This design was run with modified .lib files in place of the original ASAP7 PDK's. Gate delays, capacitances and power were changed (see the excerpt below), so these are not the results of the original ASAP7. The PDK's .lef, .gds and wire RC files are unchanged.

### config.mk
export PLATFORM = asap7
export DESIGN_NAME = prio_enc_8to3
export DESIGN_NICKNAME = d
export VERILOG_FILES = /design/src/rtl/prio_enc_8to3.sv
export SDC_FILE = /design/constraint.sdc
export NUM_CORES = 1
export LEC_CHECK = 0
export BUFFER_PORTS_ARGS = -buffer_cell BUFx2_ASAP7_75t_R
export CAP_MARGIN = 0
export CORE_ASPECT_RATIO = 0.9
export CORE_MARGIN = 1.2
export CORE_UTILIZATION = 55
export CORNER = TC
export DETAILED_ROUTE_END_ITERATION = 8
export PLACE_DENSITY = 0.79
export RECOVER_POWER = 25
export SYNTH_ARGS = -nofsm -noshare
export SYNTH_HDL_FRONTEND = slang
export SYNTH_SLANG_ARGS = --single-unit
export TC_NLDM_LIB_FILES = /design/modified/asap7sc7p5t_AO_RVT_TT_nldm_211120.lib /design/modified/asap7sc7p5t_INVBUF_RVT_TT_nldm_220122.lib /design/modified/asap7sc7p5t_OA_RVT_TT_nldm_211120.lib /design/modified/asap7sc7p5t_SIMPLE_RVT_TT_nldm_211120.lib /design/modified/asap7sc7p5t_SEQ_RVT_TT_nldm_220123.lib
### constraint.sdc
# times in ps, capacitances in fF
create_clock -name clk_i -period 320 [get_ports clk_i]
set_input_delay 48 -clock clk_i [delete_from_list [all_inputs] [get_ports clk_i]]
set_output_delay 48 -clock clk_i [all_outputs]
set_load 5 [all_outputs]
### src/rtl/prio_enc_8to3.sv
// rtl/prio_enc_8to3.sv - sequential 8-to-3 priority encoder with edge capture and valid/ready offer
module prio_enc_8to3 #(
   parameter int SYNC_STAGES   = 2,
   parameter bit PRIORITY_HIGH = 1'b1
) (
   input  logic       clk_i,
   input  logic       rst_n_i,
   input  logic [7:0] req_n_i,
   input  logic       en_n_i,
   input  logic       clr_i,
   output logic [2:0] code_o,
   output logic       valid_o,
   input  logic       ready_i,
   output logic [7:0] pending_o,
   output logic       overflow_o
);

   typedef enum logic {
      ST_IDLE  = 1'b0,
      ST_OFFER = 1'b1
   } state_t;

   logic [7:0] sync_q [SYNC_STAGES];
   logic [7:0] hist_q;
   logic [7:0] synced;
   logic [7:0] fall;
   logic [7:0] capture;
   logic [7:0] accept_mask;
   logic [7:0] lost;
   logic [7:0] pending_q;
   logic       overflow_q;
   logic [2:0] code_q;
   logic       valid_q;
   logic       handshake;
   logic [2:0] offer_code;
   state_t     state_q;

   // Request lines cross into the clock domain through a plain flop chain; idle level is 1.
   always_ff @(posedge clk_i or negedge rst_n_i) begin
      if (!rst_n_i) begin
         for (int s = 0; s < SYNC_STAGES; s++) begin
            sync_q[s] <= 8'hFF;
         end
      end else begin
         sync_q[0] <= req_n_i;
         for (int s = 1; s < SYNC_STAGES; s++) begin
            sync_q[s] <= sync_q[s-1];
         end
      end
   end

   // History of the synchronised level, used to spot a 1 -> 0 transition.
   always_ff @(posedge clk_i or negedge rst_n_i) begin
      if (!rst_n_i) begin
         hist_q <= 8'hFF;
      end else begin
         hist_q <= synced;
      end
   end

   // Falling-edge detect, enable gating, and the pending bit being retired by a handshake.
   always_comb begin
      synced      = sync_q[SYNC_STAGES-1];
      fall        = hist_q & ~synced;
      capture     = en_n_i ? 8'h00 : fall;
      handshake   = valid_q & ready_i;
      accept_mask = handshake ? (8'b0000_0001 << code_q) : 8'h00;
      lost        = capture & pending_q & ~accept_mask;
   end

   // Pick the highest-priority pending line; later loop iterations override earlier ones.
   always_comb begin
      offer_code = 3'd0;
      if (PRIORITY_HIGH) begin
         for (int i = 0; i < 8; i++) begin
            if (pending_q[i]) offer_code = 3'(i);
         end
      end else begin
         for (int i = 7; i >= 0; i--) begin
            if (pending_q[i]) offer_code = 3'(i);
         end
      end
   end

   // Pending bitmap and sticky overflow; a new capture wins over the same bit's handshake clear.
   always_ff @(posedge clk_i or negedge rst_n_i) begin
      if (!rst_n_i) begin
         pending_q  <= 8'h00;
         overflow_q <= 1'b0;
      end else if (clr_i) begin
         pending_q  <= 8'h00;
         overflow_q <= 1'b0;
      end else begin
         pending_q <= (pending_q & ~accept_mask) | capture;
         if (|lost) begin
            overflow_q <= 1'b1;
         end
      end
   end

   // Offer FSM: latch a code from the bitmap, hold it until the consumer takes it.
   always_ff @(posedge clk_i or negedge rst_n_i) begin
      if (!rst_n_i) begin
         state_q <= ST_IDLE;
         code_q  <= 3'd0;
         valid_q <= 1'b0;
      end else if (clr_i) begin
         state_q <= ST_IDLE;
         valid_q <= 1'b0;
      end else begin
         case (state_q)
            ST_IDLE: begin
               if (pending_q != 8'h00) begin
                  code_q  <= offer_code;
                  valid_q <= 1'b1;
                  state_q <= ST_OFFER;
               end
            end
            ST_OFFER: begin
               if (handshake) begin
                  valid_q <= 1'b0;
                  state_q <= ST_IDLE;
               end
            end
            default: begin
               valid_q <= 1'b0;
               state_q <= ST_IDLE;
            end
         endcase
      end
   end

   assign code_o     = code_q;
   assign valid_o    = valid_q;
   assign pending_o  = pending_q;
   assign overflow_o = overflow_q;

endmodule

### asap7_excerpts/config.mk
# From asap7/config.mk (excerpt)
# A value set with ?= is a default, which the design's own settings replace.
export DONT_USE_CELLS          = *x1p*_ASAP7* *xp*_ASAP7*
export DONT_USE_CELLS          += SDF* ICG*
export MIN_ROUTING_LAYER       ?= M2
export MIN_CLK_ROUTING_LAYER   ?= M4
export MAX_ROUTING_LAYER       ?= M7
### asap7_excerpts/tech.lef
# From asap7/lef/asap7_tech_1x_201209.lef (excerpt)
LAYER M1
  TYPE ROUTING ;
  DIRECTION VERTICAL ;
  PITCH 0.036 ;
  WIDTH 0.018 ;
END M1
LAYER M2
  TYPE ROUTING ;
  DIRECTION HORIZONTAL ;
  WIDTH 0.018 ;
  PITCH 0.045 0.036 ;
END M2
LAYER M3
  TYPE ROUTING ;
  DIRECTION VERTICAL ;
  PITCH 0.036 ;
  WIDTH 0.018 ;
END M3
LAYER M4
  TYPE ROUTING ;
  DIRECTION HORIZONTAL ;
  PITCH 0.048 ;
  WIDTH 0.024 ;
END M4
LAYER M5
  TYPE ROUTING ;
  DIRECTION VERTICAL ;
  PITCH 0.048 ;
  WIDTH 0.024 ;
END M5
LAYER M6
  TYPE ROUTING ;
  DIRECTION HORIZONTAL ;
  PITCH 0.064 ;
  WIDTH 0.032 ;
END M6
LAYER M7
  TYPE ROUTING ;
  DIRECTION VERTICAL ;
  PITCH 0.064 ;
  WIDTH 0.032 ;
  TYPE ROUTING ;
  DIRECTION VERTICAL ;
END M7
# From asap7/lef/asap7sc7p5t_28_R_1x_220121a.lef (excerpt)
SITE asap7sc7p5t
  CLASS CORE ;
  SIZE 0.054 BY 0.270 ;
END asap7sc7p5t
### asap7_excerpts/setRC.tcl
# From asap7/setRC.tcl (excerpt)
# kohm/um and fF/um, for estimates until the routed wires are extracted.
set_layer_rc -layer M2 -resistance 4.62311E-02 -capacitance 1.84542E-01
set_layer_rc -layer M3 -resistance 3.63251E-02 -capacitance 1.53955E-01
set_layer_rc -layer M4 -resistance 2.03083E-02 -capacitance 1.89434E-01
set_layer_rc -layer M5 -resistance 1.93005E-02 -capacitance 1.71593E-01
set_layer_rc -layer M6 -resistance 1.18619E-02 -capacitance 1.76146E-01
set_layer_rc -layer M7 -resistance 1.25311E-02 -capacitance 1.47030E-01
set_wire_rc -signal -resistance 3.23151E-02 -capacitance 1.73323E-01
set_wire_rc -clock -resistance 5.13971E-02 -capacitance 1.44549E-01
### asap7_excerpts/modified/cells.lib
/* modified .lib (not the original values) */
/* An excerpt, not the whole library; the values are the modified ones that the flow read. Cells:
   for some kinds of gate, the type with the most total area after synthesis of the first run. Some
   cells of the worst setup path after synthesis of the first run are included. Some of that path's
   arcs have their delay table, with only the index points near the path's slews and loads. Further
   tables are examples, with their first few index points only. Units and nominal conditions, the
   same in each file, are given once. Everything else is left out. */
/* /design/modified/asap7sc7p5t_AO_RVT_TT_nldm_211120.lib (modified) */
library (asap7sc7p5t_AO_RVT_TT_nldm_211120) {
  delay_model : table_lookup;
  capacitive_load_unit (1,ff);
  leakage_power_unit : "1pW";
  time_unit : "1ps";
  voltage_unit : "1V";
  nom_voltage : 0.7;
  lu_table_template (delay_template_7x7_x1) {
    variable_1 : input_net_transition;
    variable_2 : total_output_net_capacitance;
  }
  power_lut_template (power_template_7x7_x1) {
    variable_1 : input_transition_time;
    variable_2 : total_output_net_capacitance;
  }
  cell (AOI21x1_ASAP7_75t_R) {
    area : 0.11664;
    leakage_power () {
      value : 321.206;
    }
    pin (Y) {
      direction : output;
      function : "(!A1 * !B) + (!A2 * !B)";
      timing () {
        related_pin : "A1";
        timing_sense : negative_unate;
        timing_type : combinational;
        cell_rise (delay_template_7x7_x1) {
          index_1 ("5, 10, 20");
          index_2 ("0.36, 0.72");
          values ( \
            "5.26335, 6.24767", \
            "6.06675, 7.04173", \
            "7.26547, 8.43917" \
          );
        }
      }
      internal_power () {
        related_pin : "B";
        when : "(!A1 * !A2)";
        rise_power (power_template_7x7_x1) {
          index_1 ("5, 10, 20");
          index_2 ("0.36, 0.72");
          values ( \
            "0.213072, 0.216387", \
            "0.208246, 0.21237", \
            "0.208026, 0.207975" \
          );
        }
      }
    }
    pin (A1) {
      direction : input;
      capacitance : 1.16815;
    }
    pin (A2) {
      direction : input;
      capacitance : 1.01145;
    }
    pin (B) {
      direction : input;
      capacitance : 1.19109;
    }
  }
}
/* /design/modified/asap7sc7p5t_INVBUF_RVT_TT_nldm_220122.lib (modified) */
library (asap7sc7p5t_INVBUF_RVT_TT_nldm_211120) {
  lu_table_template (delay_template_7x7_x1) {
    variable_1 : input_net_transition;
    variable_2 : total_output_net_capacitance;
  }
  power_lut_template (power_template_7x7_x1) {
    variable_1 : input_transition_time;
    variable_2 : total_output_net_capacitance;
  }
  cell (BUFx3_ASAP7_75t_R) {
    area : 0.08748;
    leakage_power () {
      value : 349.928;
    }
    pin (Y) {
      direction : output;
      function : "A";
      timing () {
        related_pin : "A";
        timing_sense : positive_unate;
        timing_type : combinational;
        cell_rise (delay_template_7x7_x1) {
          index_1 ("5, 10");
          index_2 ("1.44, 2.88");
          values ( \
            "12.5754, 14.5493", \
            "14.0286, 15.9925" \
          );
        }
      }
    }
    pin (A) {
      direction : input;
      capacitance : 0.749212;
    }
  }
  cell (INVx1_ASAP7_75t_R) {
    area : 0.04374;
    leakage_power () {
      value : 143.245;
    }
    pin (Y) {
      direction : output;
      function : "!A";
      internal_power () {
        related_pin : "A";
        rise_power (power_template_7x7_x1) {
          index_1 ("5, 10");
          index_2 ("0.72, 1.44, 2.88");
          values ( \
            "0.102124, 0.104796, 0.106601", \
            "0.0976391, 0.10016, 0.100932" \
          );
        }
      }
    }
    pin (A) {
      direction : input;
      capacitance : 0.681921;
    }
  }
  cell (INVx2_ASAP7_75t_R) {
    area : 0.05832;
    pin (Y) {
      direction : output;
      function : "!A";
      timing () {
        related_pin : "A";
        timing_sense : negative_unate;
        timing_type : combinational;
        cell_rise (delay_template_7x7_x1) {
          index_1 ("20, 40, 80");
          index_2 ("5.76, 11.52, 23.04");
          values ( \
            "14.962, 23.1213, 39.4369", \
            "20.0241, 28.5121, 44.7691", \
            "27.4322, 38.7857, 55.7842" \
          );
        }
      }
    }
    pin (A) {
      direction : input;
      capacitance : 1.31209;
    }
  }
}
/* /design/modified/asap7sc7p5t_OA_RVT_TT_nldm_211120.lib (modified) */
library (asap7sc7p5t_OA_RVT_TT_nldm_211120) {
  lu_table_template (delay_template_7x7_x1) {
    variable_1 : input_net_transition;
    variable_2 : total_output_net_capacitance;
  }
  cell (OA211x2_ASAP7_75t_R) {
    area : 0.11664;
    leakage_power () {
      value : 354.919;
    }
    pin (Y) {
      direction : output;
      function : "(A1 * B * C) + (A2 * B * C)";
    }
    pin (A1) {
      direction : input;
      capacitance : 0.449045;
    }
    pin (A2) {
      direction : input;
      capacitance : 0.475555;
    }
    pin (B) {
      direction : input;
      capacitance : 0.362307;
    }
    pin (C) {
      direction : input;
      capacitance : 0.372098;
    }
  }
  cell (OA31x2_ASAP7_75t_R) {
    area : 0.2187;
    pin (Y) {
      direction : output;
      function : "(A1 * B1) + (A2 * B1) + (A3 * B1)";
      timing () {
        related_pin : "A1";
        timing_sense : positive_unate;
        timing_type : combinational;
        cell_fall (delay_template_7x7_x1) {
          index_1 ("10, 20, 40");
          index_2 ("1.44, 2.88, 5.76");
          values ( \
            "23.2439, 26.4683, 31.7593", \
            "25.0922, 28.3068, 33.6017", \
            "28.2184, 31.499, 36.858" \
          );
        }
      }
    }
    pin (A1) {
      direction : input;
      capacitance : 0.811216;
    }
    pin (A2) {
      direction : input;
      capacitance : 0.815412;
    }
    pin (A3) {
      direction : input;
      capacitance : 0.978549;
    }
    pin (B1) {
      direction : input;
      capacitance : 0.461656;
    }
  }
}
/* /design/modified/asap7sc7p5t_SIMPLE_RVT_TT_nldm_211120.lib (modified) */
library (asap7sc7p5t_SIMPLE_RVT_TT_nldm_211120) {
  lu_table_template (delay_template_7x7_x1) {
    variable_1 : input_net_transition;
    variable_2 : total_output_net_capacitance;
  }
  cell (AND2x2_ASAP7_75t_R) {
    area : 0.08748;
    leakage_power () {
      value : 244.151;
    }
    pin (Y) {
      direction : output;
      function : "(A * B)";
    }
    pin (A) {
      direction : input;
      capacitance : 0.492993;
    }
    pin (B) {
      direction : input;
      capacitance : 0.536848;
    }
  }
  cell (AND5x2_ASAP7_75t_R) {
    area : 0.2916;
    pin (Y) {
      direction : output;
      function : "(A * B * C * D * E)";
      timing () {
        related_pin : "A";
        timing_sense : positive_unate;
        timing_type : combinational;
        cell_rise (delay_template_7x7_x1) {
          index_1 ("20, 40");
          index_2 ("5.76, 11.52");
          values ( \
            "38.6555, 50.0708", \
            "43.1902, 54.6062" \
          );
        }
      }
    }
    pin (A) {
      direction : input;
      capacitance : 1.01736;
    }
    pin (B) {
      direction : input;
      capacitance : 0.96795;
    }
    pin (C) {
      direction : input;
      capacitance : 0.997374;
    }
    pin (D) {
      direction : input;
      capacitance : 0.96657;
    }
    pin (E) {
      direction : input;
      capacitance : 0.953633;
    }
  }
  cell (NAND2x1_ASAP7_75t_R) {
    area : 0.08748;
    leakage_power () {
      value : 189.77;
    }
    pin (Y) {
      direction : output;
      function : "(!A) + (!B)";
      timing () {
        related_pin : "A";
        timing_sense : negative_unate;
        timing_type : combinational;
        cell_rise (delay_template_7x7_x1) {
          index_1 ("5, 10, 20");
          index_2 ("0.72, 1.44, 2.88");
          values ( \
            "7.57528, 9.73915, 13.9596", \
            "8.82752, 11.0624, 15.2688", \
            "11.498, 13.6908, 17.9493" \
          );
        }
      }
    }
    pin (A) {
      direction : input;
      capacitance : 1.04959;
    }
    pin (B) {
      direction : input;
      capacitance : 1.04975;
    }
  }
  cell (NOR2x1_ASAP7_75t_R) {
    area : 0.08748;
    leakage_power () {
      value : 124.735;
    }
    pin (Y) {
      direction : output;
      function : "(!A * !B)";
      timing () {
        related_pin : "A";
        timing_sense : negative_unate;
        timing_type : combinational;
        cell_rise (delay_template_7x7_x1) {
          index_1 ("5, 10");
          index_2 ("0.72, 1.44");
          values ( \
            "5.98252, 7.79102", \
            "6.95173, 8.77451" \
          );
        }
      }
    }
    pin (A) {
      direction : input;
      capacitance : 1.12152;
    }
    pin (B) {
      direction : input;
      capacitance : 1.13924;
    }
  }
  cell (OR3x1_ASAP7_75t_R) {
    area : 0.08748;
    leakage_power () {
      value : 254.869;
    }
    pin (Y) {
      direction : output;
      function : "(A) + (B) + (C)";
    }
    pin (A) {
      direction : input;
      capacitance : 0.561934;
    }
    pin (B) {
      direction : input;
      capacitance : 0.525409;
    }
    pin (C) {
      direction : input;
      capacitance : 0.525681;
    }
  }
  cell (OR4x1_ASAP7_75t_R) {
    area : 0.10206;
    pin (Y) {
      direction : output;
      function : "(A) + (B) + (C) + (D)";
      timing () {
        related_pin : "D";
        timing_sense : positive_unate;
        timing_type : combinational;
        cell_fall (delay_template_7x7_x1) {
          index_1 ("5, 10, 20, 40");
          index_2 ("0.72, 1.44");
          values ( \
            "30.0727, 33.4107", \
            "30.9014, 34.2291", \
            "32.4302, 35.775", \
            "35.2282, 38.5633" \
          );
        }
      }
    }
    pin (A) {
      direction : input;
      capacitance : 0.566366;
    }
    pin (B) {
      direction : input;
      capacitance : 0.524262;
    }
    pin (C) {
      direction : input;
      capacitance : 0.520388;
    }
    pin (D) {
      direction : input;
      capacitance : 0.53887;
    }
  }
  cell (TIEHIx1_ASAP7_75t_R) {
    area : 0.04374;
    leakage_power () {
      value : 1.96411;
    }
    pin (H) {
      direction : output;
      function : "1";
    }
  }
}
/* /design/modified/asap7sc7p5t_SEQ_RVT_TT_nldm_220123.lib (modified) */
library (asap7sc7p5t_SEQ_RVT_TT_nldm_220123) {
  lu_table_template (delay_template_7x7) {
    variable_1 : input_net_transition;
    variable_2 : total_output_net_capacitance;
  }
  power_lut_template (passive_power_template_7x1) {
    variable_1 : input_transition_time;
  }
  cell (DFFASRHQNx1_ASAP7_75t_R) {
    area : 0.37908;
    leakage_power () {
      value : 493.429;
    }
    pin (QN) {
      direction : output;
      function : "IQN";
      timing () {
        related_pin : "CLK";
        timing_sense : non_unate;
        timing_type : rising_edge;
        cell_fall (delay_template_7x7) {
          index_1 ("5, 10");
          index_2 ("2.88, 5.76, 11.52");
          values ( \
            "43.6905, 52.4194, 66.469", \
            "44.8145, 53.5434, 67.5961" \
          );
        }
      }
    }
    pin (CLK) {
      direction : input;
      capacitance : 0.486044;
      internal_power () {
        when : "(!D * !RESETN * !SETN * !QN)";
        rise_power (passive_power_template_7x1) {
          index_1 ("5, 10, 20");
          values ( \
            "0.240313, 0.237697, 0.233305" \
          );
        }
      }
    }
    pin (D) {
      direction : input;
      capacitance : 0.589763;
    }
    pin (RESETN) {
      direction : input;
      capacitance : 0.776779;
    }
    pin (SETN) {
      direction : input;
      capacitance : 1.13342;
    }
    ff (IQN,IQNN) {
      clear : "!SETN";
      clocked_on : "CLK";
      next_state : "!D";
      preset : "!RESETN";
    }
  }
}
# results with the modified .lib
Yosys cells after proc, flatten, opt, wreduce, memory -nomap -nowiden. Cells that the tools add are included. Widths: inputs -> output; s select.

Flip-flop bits (word level): 38. Bits in latches: 0. Bits in writable memories: 0. ROM bits: 0. Bits of input ports: 13. Output and inout bits: 13. Logic and storage cells: 46. Memories kept: 0.

Add/subtract/negate cells: 0. Multiply operators: 0. Divide/modulo/power cells: 0. Magnitude comparators: 0. Equality and inequality tests: 2. Shift operators: 1. Muxes and demuxes: 20. Bitwise logic cells: 10. Reduce and logical (&&, ||, !) cells: 5.

Operators by type and width (count): $and 8x8->8 (4); $mux 8 (3); $not 8->8 (2); $mux 3 (4); $mux 1 (9); $or 8x8->8 (1); $reduce_bool 8->1 (1); $reduce_or 8->1 (1); $shl 1x3->8 const A (1); $ne 3x3->1 const B (2); $mux 2 (2); $pmux 1 s2 (2); $reduce_and 3->1 (1); $not 1->1 (2); $reduce_and 2->1 (1); $reduce_bool 2->1 (1); $and 1x1->1 (1).

Logic depth before layout (Yosys ltp). Gate-level depths: netlist of the first run.

Word-level depth: 8. Mapped depth: 5. Depth with buffers taken out: 5.

Worst setup path after synthesis of the first run. OpenSTA, ideal clock, no wires.

Path type: reg-to-reg. Start point: reg code_q[1], in the netlist code_o[1]. End point: reg overflow_q, in the netlist overflow_o. Library setup time: 5.6 ps. Arrival: 159.4 ps. Required time: 314.4 ps. Setup slack: 155.0 ps. Stages on the path, launching flop included: 6. Buffers on the path: 0. Period minus slack after synthesis: 165.0 ps. Cell sequence: DFFASRHQNx1 -> INVx2 -> AND5x2 -> OAI21x1 -> OR4x1 -> OA31x2.

Longest elaborated chain between the ends: 6.

Ends and longest elaborated chain: start, declared (RTL line 32) `logic [2:0] code_q;`; start signal, assigned (RTL line 114) `code_q <= offer_code;`; $shl 1x3->8 (RTL line 67) `accept_mask = handshake ? (8'b0000_0001 << code_q) : 8'h00;`; $mux 8 (RTL line 67); $not 8->8 (RTL line 68) `lost = capture & pending_q & ~accept_mask;`; $and 8x8->8 (RTL line 68); $reduce_or 8->1 (RTL line 95) `if (|lost) begin`; $reduce_bool 2->1 (no source line); end signal, assigned (RTL line 89) `overflow_q <= 1'b0;`; end signal, assigned (RTL line 92) `overflow_q <= 1'b0;`; end signal, assigned (RTL line 96) `overflow_q <= 1'b1;`; end, declared (RTL line 31) `logic overflow_q;`.

Every way passes these cells. A chain may end at the register's enable or synchronous reset.

Worst setup path after layout of the first run.
Start point: reg code_q[2], in the netlist code_o[2]. End point: out code_o[2].

RTL lines: end, declared (RTL line 11) `output logic [2:0] code_o,`.

No word-level cell between the ends.

Cells and area after synthesis of the first run, for the excerpt's cell types.
Cells by type: DFFASRHQNx1 (count 38, area of all instances 14.405 um^2); INVx1 (count 29, area of all instances 1.268 um^2); AOI21x1 (count 10, area of all instances 1.166 um^2); OR3x1 (count 11, area of all instances 0.962 um^2); AND2x2 (count 4, area of all instances 0.350 um^2); OA211x2 (count 3, area of all instances 0.350 um^2); AND5x2 (count 1, area of all instances 0.292 um^2); OA31x2 (count 1, area of all instances 0.219 um^2); OR4x1 (count 2, area of all instances 0.204 um^2); NAND2x1 (count 2, area of all instances 0.175 um^2); INVx2 (count 2, area of all instances 0.117 um^2); BUFx3 (count 1, area of all instances 0.087 um^2); NOR2x1 (count 1, area of all instances 0.087 um^2); TIEHIx1 (count 1, area of all instances 0.044 um^2); other types (11) (count 27, area of all instances 2.872 um^2); total (count 133, area of all instances 22.599 um^2).

Worst setup path after synthesis of the first run, arc by arc. OpenSTA, ideal clock, no wires.

Path type: reg-to-reg. Launch clock arrival: 0.0 ps.

Arc by arc: DFFASRHQNx1 (arc CLK -> QN, edge in and out rise -> fall, input slew 0.0 ps, fanout 5, output load 4.56 fF, cell delay 47.7 ps); INVx2 (arc A -> Y, edge in and out fall -> rise, input slew 31.7 ps, fanout 3, output load 6.50 fF, cell delay 19.0 ps); AND5x2 (arc A -> Y, edge in and out rise -> rise, input slew 24.7 ps, fanout 2, output load 1.52 fF, cell delay 31.3 ps); OAI21x1 (arc A1 -> Y, edge in and out rise -> fall, input slew 15.2 ps, fanout 1, output load 0.54 fF, cell delay 8.2 ps); OR4x1 (arc D -> Y, edge in and out fall -> fall, input slew 11.0 ps, fanout 1, output load 0.81 fF, cell delay 31.5 ps); OA31x2 (arc A1 -> Y, edge in and out fall -> fall, input slew 12.1 ps, fanout 1, output load 0.59 fF, cell delay 21.7 ps).

Arrival: 159.4 ps. Required time: 314.4 ps. Setup slack: 155.0 ps.

# results with the modified .lib
==> reports/qor.yml, run 1 <==
ios: 26
p_sw_uw: 120.9
p_int_uw: 166.9
drt_wl_total_microns: 373
synthXorXnorAreaFrac_pct: 0
skew_ps: 4.619
port_buffers: 25
drt.antenna.violating_nets: 0
worstPathRequired_ps: 272
core_area_sq_um: 37.97
hp-start: "req_n_i[0]"
grt-ovfl-total: 0
clk_pin_slew_ps: 31
start_kind: "flip-flop"
finalHoldViolations: 0
worst_pin_slew_ps: 185.6
synth_top_area_share_pct: 63.74
hpwl_microns: 290.6
p_clk_share_pct: 27.0
layout-drive-gt1-share_pct: 27.88
r2r_cells: 5
antennaDiodeCount: 0
seq_power_share_pct: 45.6
route.detailed.drc: 0
cts_buffers: 5
crit_chain: "INVx2, BUFx2"
status: "complete, no violations"
rsz0062_at_grt: "false"
p_per_area_mw_per_mm2: 10120
slew_headroom_pct: 41.99
cts_setup_buffers: 0
yosysSeqAreaShare_pct: 63.74
final_cell_mix: "DFFASRHQNx1, TIEHIx1, BUFx2"
ys_ff_latch: 38
num_rows: 21
yosysWarnings: 1
place.gp.congestion: 0.5240
rrSetupSlack_ps: 146
viasPerCell: 5.896
initial_utilization_pct: 59.52
wl_per_cell_microns: 1.492
max_stage_delay_ps: 60
firstDrtPassIters: 4
area_delta_synth_final_pct: 25.87
vias: 1474
power_uw: 287.8
synthAdderAreaFrac_pct: 0
netSwitchingFraction_pct: 42.01
place_area_sq_um: 27.10
synth_comb_area_leader: "compound AO/OA/AOI/OAI gates"
end_kind: "output port"
synth.largest_area_cell: "DFFASRHQNx1"
syn_area_sq_um: 22.60
cts_max_path_buffers: 2
insertion_delay_ps: 45
criticalPathCategory: "reg2out"
drv_slew: 0
synthSimpleGateAreaFrac_pct: 12.13
groute.usage.overall_pct: 6.329
synth_compound_area_share_pct: 16.32
fmax_mhz: 5311
synth_cell_types: 25
final_area_sq_um: 28.45
timing.rr.end: "code_o[0]"
synth_cells: 133
cts_sinks: 38
grt_pass1_vias: 1359
whs_path_depth: 1
cts_tree: "built"
cp_max_fo: 6
setup_tns_ps: 0
die_x_microns: 9.156
reg2reg_from: "pending_o[4]"
cts_root_buf: "BUFx2"
fp.dieH_microns: 8.480
whs_endpoint: "sync_q[8]"
ir_worst_vdd_mv: 2.831
htreeDepth: 2
synthTopCellsByArea: "DFFASRHQNx1, INVx1, AOI21x1"
cap_viol_max_count: 0
final_nets: 220
setup_viol_count_final: 0
hp-class: "in2reg"
p_leak_uw: 0.03316
grt_pass1_wl_microns: 617
fin_crit_sh_pct: 58.84
dieArea_sq_um: 77.64
crit_slowest_cell: "DFFASRHQNx1"
fin_crit_ps: 188.3
crit_arrival_ps: 140
postSynthAreaPerCell_sq_um: 0.1699
grt_max_degree: 39
pwr-share-comb_pct: 27.4
drtIter0Drc: 28
area by class of cell:
type                    instances  area (sq um)
multi-input cells              59         6.430
tie cells                      38         1.662
inverters                      33         1.560
clock inverters                 1       0.08748
repair buffers                 32         2.333
flip-flops and latches         38         14.41
clock buffers                   7        0.7436
well taps                      42         1.225
fillers                       204         9.521
cells by family (layout without fill, tap and decap cells):
logic type      Yosys count  count (layout)
other cells               1              38
simple gates             28              28
compound gates           31              31
flops                    38              38
buf+inv                  35              73
cells in the mapped netlist:
master / instances
BUFx3: 1
INVx4: 2
OA21x2: 2
OR3x1: 11
OA211x2: 3
OAI21x1: 2
TIEHIx1: 1
NOR2x1: 1
AND3x1: 1
AOI21x1: 10
BUFx2: 1
INVx1: 29
INVx2: 2
AND5x2: 1
DFFASRHQNx1: 38
AND3x2: 1
AOI211x1: 3
OR4x1: 2
AND2x2: 4
OR2x2: 2
AO21x1: 8
OAI22x1: 2
OA31x2: 1
AND4x1: 3
NAND2x1: 2
what timing repair did:
item                                   CTS  global route
endpoints found under the hold margin    0             7
resized for setup                        0             0
hold buffers                             0             7
worst max-delay path, delay by kind of cell (launching register included):
kind,cells,cell delay [ps]
flip-flops,1,60
buffers and inverters,2,34
power by group through the flow:
stage | combinational, uW | clock, uW | sequential, uW
floorplan | 59.6 | 0 | 131
global placement | 75.8 | 0 | 134
detailed placement | 77.0 | 0 | 134
CTS | 77.3 | 78.9 | 131
global route | 82.0 | 83.1 | 132
finish | 78.7 | 77.8 | 131
registers in the layout (all words and copies together), names as in the netlist:
signal      cells
hist_q          8
state_q         1
sync_q          8
pending_o       8
code_o          3
synced          8
valid_o         1
overflow_o      1
routing by layer:
layer	GRT usage (%)	vias up	routed length (microns)
M7	0	-	0
M1	-	538	-
M6	0	0	0
M5	2.800	0	16
M3	13.23	103	191
M4	2.764	17	40
M2	12.32	816	125
stage by stage:
step                      utilization [%]  hold WS, ps  setup WS [ps]  cells
after CTS                           73.58        1.727          131.8    243
after global routing                74.92       0.2888          125.9    250
after global placement              71.39        30.17          147.9    235
final                               74.92        3.977          131.7    250
after detailed placement            71.39        30.57          143.6    235
after floorplan                         -        30.05          155.0    170
worst max-delay path by stage:
stage / startpoint / end / slack (ps) / cells after the start
finish: code_o[2] / code_o[2] / 132 / 2
global route: pending_o[4] / pending_o[4] / 126 / 2
CTS: code_o[2] / code_o[2] / 132 / 2
detailed placement: clr_i / code_o[1] / 144 / 5
global placement: clr_i / code_o[1] / 148 / 5
floorplan: code_o[1] / overflow_o / 155 / 5
(Power assumes the default switching activity.)
==> run 2: changes to the inputs <==
- ABC_AREA: not set -> 1
- CORE_UTILIZATION: 55 -> 52
- PLACE_DENSITY: 0.79 -> 0.77
- clock period: 320 -> 150 ps (I/O delays scaled with it)
# results with the modified .lib
==> reports/qor.yml, run 2 <==
groute.usage.overall_pct: 6.248  # was 6.329%
fin_ws_ps: -1.035  # was 131.7 ps
synth_top_area_share_pct: 56.88  # was 63.74%
initial_utilization_pct: 55.94  # was 59.52%
ios: 26  # unchanged
rsz0062_at_grt: "true"  # was false
gr-usage-m3_pct: 13.59  # was 13.23%
finalHoldViolations: 0  # unchanged
grt.busiest_layer: "M3"  # unchanged
ys_ff_latch: 38  # unchanged
hpwl_microns: 294.5  # was 290.6 microns
antennaDiodeCount: 0  # unchanged
grt_pass1_vias: 1625  # was 1359
final_area_sq_um: 34.23  # was 28.45 sq um
grt_pass1_wl_microns: 699  # was 617 microns
slew_headroom_pct: 42.99  # was 41.99%
ir_worst_vdd_mv: 9.820  # was 2.831 mV
drt.antenna.violating_nets: 0  # unchanged
htreeDepth: 2  # unchanged
cp_max_fo: 4  # was 6
die_x_microns: 9.756  # was 9.156 microns
final_common_cell: "BUFx2"
final_nets: 285  # was 220
failed_checks: "negative setup slack"
synthTopCellsByArea: "DFFASRHQNx1, NAND2x1, NOR2x1"  # was DFFASRHQNx1, INVx1, AOI21x1
crit_arrival_ps: 129  # was 140 ps
wl_m4_microns: 33  # was 40 microns
m3_length_microns: 226  # was 191 microns
synth_cell_types: 17  # was 25
yosysWarnings: 1  # unchanged
place.gp.congestion: 0.5256  # was 0.5240
area_delta_synth_final_pct: 35.18  # was 25.87%
num_rows: 23  # was 21
hp-class: "in2reg"  # unchanged
drtIter0Drc: 28  # unchanged
use_m4_pct: 2.486  # was 2.764%
insertion_delay_ps: 44  # was 45 ps
route.detailed.drc: 0  # unchanged
synth_commonest_cells: "DFFASRHQNx1, NAND2x1, NOR2x1, INVx1"  # was DFFASRHQNx1, INVx1, OR3x1, AOI21x1, AO21x1
fin_crit_sh_pct: 100.7
syn_area_sq_um: 25.33  # was 22.60 sq um
cap_viol_max_count: 0  # unchanged
end_kind: "output port"  # unchanged
cts_tree: "built"  # unchanged
wl_per_cell_microns: 1.320  # was 1.492 microns
cts_buffers: 5  # unchanged
start_kind: "flip-flop"  # unchanged
synth_cells: 167  # was 133
yosysMostFrequentCell: "DFFASRHQNx1"  # unchanged
drt_wl_total_microns: 421  # was 373 microns
place_area_sq_um: 30.36  # was 27.10 sq um
grtUsagem2_pct: 12.15  # was 12.32%
viasPerCell: 5.307  # was 5.896
setup_tns_ps: -1.035  # was 0 ps
firstDrtPassIters: 2  # was 4
p_leak_uw: 0.04405  # was 0.03316 uW
grt-ovfl-total: 0  # unchanged
postSynthAreaPerCell_sq_um: 0.1516  # was 0.1699 sq um
setup_viol_count_final: 1  # was 0
fin_crit_ps: 151.0
synth.largest_area_cell: "DFFASRHQNx1"  # unchanged
skew_ps: 3.731  # was 4.619 ps
status: "finished with violations"  # was complete, no violations
wl_m2_microns: 146  # was 125 microns
drv_slew: 0  # unchanged
yosysSeqAreaShare_pct: 56.88  # was 63.74%
dieArea_sq_um: 88.00  # was 77.64 sq um
cts_max_path_buffers: 2  # unchanged
ys_async_sr_fraction_pct: 100.0  # unchanged
worstPathRequired_ps: 128  # was 272 ps
fp.dieH_microns: 9.020  # was 8.480 microns
grt_max_degree: 39  # unchanged
synth_ff_type: "DFFASRHQNx1"  # unchanged
cts_root_buf: "BUFx2"  # unchanged
fmax_mhz: 6621
core_area_sq_um: 45.27  # was 37.97 sq um
worst_pin_slew_ps: 182.4  # was 185.6 ps
p_per_area_mw_per_mm2: 21370  # was 10120 mW/mm^2
criticalPathCategory: "reg2out"  # unchanged
cts_sinks: 38  # unchanged
vias: 1693  # was 1474
final_cell_mix: "BUFx2, DFFASRHQNx1, TIEHIx1"  # was DFFASRHQNx1, TIEHIx1, BUFx2
clk_pin_slew_ps: 29  # was 31 ps
port_buffers: 25  # unchanged
layout-drive-gt1-share_pct: 32.60  # was 27.88%
run 2: critical path, cell delays in order (launching register included):
cell         delay (ps)
DFFASRHQNx1          50
INVx1                13
BUFx3                20
run 2: cell families after synthesis:
logic type,synth area share [%]
and+or+nand+nor,23.26
other,0.1727
DFF,56.88
buffers and inverters,7.714
AOI/OAI and AO/OA,11.97
run 2: layout make-up:
class	instances	area [sq um]
multi-input cells	91	8.923
inverters	34	1.648
fillers	253	11.04
well taps	46	1.341
clock buffers	8	0.8165
tie cells	38	1.662
flip-flops and latches	38	14.41
repair buffers	64	5.438
run 2: where the power goes:
part / internal [uW] / switching, uW
Clock: 61.6 / 99.5
Sequential: 241 / 21.6
Combinational: 111 / 197
run 2: path summary, 6_finish.rpt:
path / slack, ps / cells after the start / end / startpoint
min in group asynchronous: 37 / 3 / state_q / rst_n_i
max in group asynchronous: 41 / 3 / sync_q[13] / rst_n_i
worst min-delay path: 5 / 3 / valid_o / clr_i
worst min register to register: 27 / 1 / synced[1] / sync_q[9]
worst max register to register: 5 / 6 / code_o[1] / pending_o[3]
worst max-delay path: -1 / 2 / pending_o[1] / pending_o[1]
run 2: metal layers:
layer / vias to the layer above / part of all wire, %
M4: 21 / 7.8
M1: 664 / -
M3: 85 / 54
M5: 0 / 3.3
M2: 923 / 35
M7: - / 0
M6: 0 / 0
run 2: repair_timing:
action                                 CTS  global route
gates resized for setup                 10             9
setup endpoints to repair               10            10
setup buffers                            9             7
hold buffers                            17             0
endpoints found under the hold margin   20             0
run 2: through the flow:
stage	hold slack, ps	util (%)	total power [uW]	instances	worst slack, ps
2_1_floorplan	5.166	-	464.1	204	6.875
3_3_place_gp	28.47	67.05	508.1	278	12.89
3_5_place_dp	28.55	67.05	510.9	278	11.18
4_1_cts	2.543	73.78	701.5	312	-3.091
5_1_grt	1.717	75.62	759.8	319	-6.377
6_report	4.540	75.62	731.7	319	-1.035
==> run 3: changes to the inputs <==
- CORE_MARGIN: 1.2 -> 1
- CORE_UTILIZATION: 52 -> 50
- PLACE_DENSITY: 0.77 -> 0.75
- RECOVER_POWER: 25 -> not set
# results with the modified .lib
==> reports/qor.yml, run 3 (synthesized netlist as in run 2, its figures left out) <==
wl_m4_microns: 32  # was 33 microns
final_nets: 284  # was 285
groute.usage.overall_pct: 6.627  # was 6.248%
fmax_mhz: 6624  # was 6621 MHz
cp_max_fo: 3  # was 4
p_int_uw: 432.6  # was 413.9 uW
dieArea_sq_um: 83.14  # was 88.00 sq um
ir_worst_vdd_mv: 6.061  # was 9.820 mV
insertion_delay_ps: 45  # was 44 ps
fin_crit_ps: 151.0  # about the same
start_kind: "flip-flop"  # unchanged
drt.antenna.violating_nets: 0  # unchanged
p_clk_share_pct: 26.2  # was 22.0%
num_rows: 24  # was 23
firstDrtPassIters: 2  # unchanged
route.detailed.drc: 0  # unchanged
fin_ws_ps: -0.9627  # was -1.035 ps
r2r_cells: 6  # unchanged
p_leak_uw: 0.04465  # was 0.04405 uW
grt_pass1_vias: 1656  # was 1625
pwr-share-comb_pct: 38.8  # was 42.1%
vias: 1690  # was 1693
hpwl_microns: 295.3  # was 294.5 microns
crit_arrival_ps: 128  # was 129 ps
final_util_pct: 71.26  # was 75.62%
initial_utilization_pct: 52.44  # was 55.94%
end_kind: "output port"  # unchanged
final_cell_mix: "DFFASRHQNx1, TIEHIx1, BUFx2"  # was BUFx2, DFFASRHQNx1, TIEHIx1
clk_pin_slew_ps: 31  # was 29 ps
layout-drive-gt1-share_pct: 32.35  # was 32.60%
timing.rr.end: "valid_o"  # was code_o[1]
grt_pass1_wl_microns: 689  # was 699 microns
drv_slew: 0  # unchanged
hp-class: "in2reg"  # unchanged
p_per_area_mw_per_mm2: 21810  # was 21370 mW/mm^2
hold_slack_ps: 4.957  # was 4.540 ps
multi_input_area_sq_um: 8.923  # unchanged
cts_max_path_buffers: 2  # unchanged
grt-ovfl-total: 0  # unchanged
cts_sinks: 38  # unchanged
htreeDepth: 2  # unchanged
top_layer_used: "M5"  # unchanged
core_area_sq_um: 48.29  # was 45.27 sq um
finalHoldViolations: 0  # unchanged
power_uw: 750.5  # was 731.7 uW
antennaDiodeCount: 0  # unchanged
criticalPathCategory: "reg2out"  # unchanged
port_buffers: 25  # unchanged
hp-start: "req_n_i[4]"  # was clr_i
m3_length_microns: 221  # was 226 microns
die_x_microns: 9.501  # was 9.756 microns
worstPathRequired_ps: 128  # about the same
viasPerCell: 5.281  # was 5.307
wl_per_cell_microns: 1.284  # was 1.320 microns
whs_path_depth: 3  # unchanged
cts_tree: "built"  # unchanged
cts_root_buf: "BUFx2"  # unchanged
failed_checks: "negative setup slack"  # unchanged
area_delta_synth_final_pct: 35.87  # was 35.18%
wl_m2_microns: 144  # was 146 microns
fill_cells: 246  # was 253
fin_crit_sh_pct: 100.6  # was 100.7%
cap_viol_max_count: 0  # unchanged
ff_latch_area_sq_um: 14.41  # unchanged
setup_viol_count_final: 1  # unchanged
setup_tns_ps: -0.9627  # was -1.035 ps
fp.dieH_microns: 8.751  # was 9.020 microns
slew_headroom_pct: 78.69  # was 42.99%
cts_buffers: 5  # unchanged
rsz0062_at_grt: "true"  # unchanged
drt_wl_total_microns: 411  # was 421 microns
p_sw_uw: 317.9  # was 317.7 uW
worst_pin_slew_ps: 68.18  # was 182.4 ps
place.gp.congestion: 0.5280  # was 0.5256
skew_ps: 4.256  # was 3.731 ps
status: "finished with violations"  # unchanged
rrSetupSlack_ps: 7  # was 5 ps
netSwitchingFraction_pct: 42.35  # was 43.43%
reg2reg_from: "pending_o[3]"  # unchanged
drtIter0Drc: 29  # was 28
ios: 26  # unchanged
whs_endpoint: "sync_q[12]"  # was valid_o
seq_power_share_pct: 35.1  # was 35.9%
grt_max_degree: 39  # unchanged
[run 3: cell types whose count changed in the layout (fill, tap and decap cells not counted), sizes merged]
cell | before | now
BUF | 72 | 71
[run 3: layout make-up]
cell class	count	share of cell area [%]
tap	48	4.068
clock buffer	8	3.136
tie	38	4.831
inverter	34	4.788
multi-input combinational	91	25.93
timing repair buffer	63	15.38
sequential	38	41.86
[run 3: timing repair]
action                                  in CTS  in global routing
setup buffers                               11                  4
hold buffers                                17                  0
hold endpoints to repair                    22                  0
endpoints found under the setup margin      10                 11
gates resized for setup                     11                  8
[run 3: power groups by stage]
| stage | combinational, uW | sequential [uW] | clock (uW) |
|---|---|---|---|
| detailed placement | 222 | 288 | 0 |
| global placement | 221 | 288 | 0 |
| floorplan | 184 | 281 | 0 |
| finish | 291 | 263 | 196 |
| global route | 304 | 264 | 209 |
| CTS | 275 | 263 | 197 |
[run 3: worst max-delay path, stage by stage, from the launching register on]
cell         delay [ps]
DFFASRHQNx1          44
BUFx3                20
INVx2                 6
BUFx6f               14
[run 3: how the worst max path moves through the flow]
stage / start / endpoint / slack [ps]
6_report: valid_o / valid_o / -1
5_1_grt: valid_o / valid_o / -6
4_1_cts: valid_o / valid_o / -3
3_5_place_dp: code_o[2] / overflow_o / 11
3_3_place_gp: code_o[2] / overflow_o / 13
2_1_floorplan: code_o[2] / overflow_o / 7
[run 3: per-layer routing]
layer | track usage [%] | vias to the layer above
M4 | 2.699 | 20
M6 | 0 | 0
M2 | 12.60 | 938
M5 | 2.205 | 0
M1 | - | 662
M3 | 14.64 | 70
M7 | 0 | -
[run 3: stage by stage]
step	std cells	instance area [sq um]	worst slack, ps
2_1_floorplan	204	26.94	6.875
3_3_place_gp	280	30.41	12.61
3_5_place_dp	280	30.41	10.78
4_1_cts	316	33.93	-2.855
5_1_grt	320	34.41	-5.989
6_report	320	34.41	-0.9627
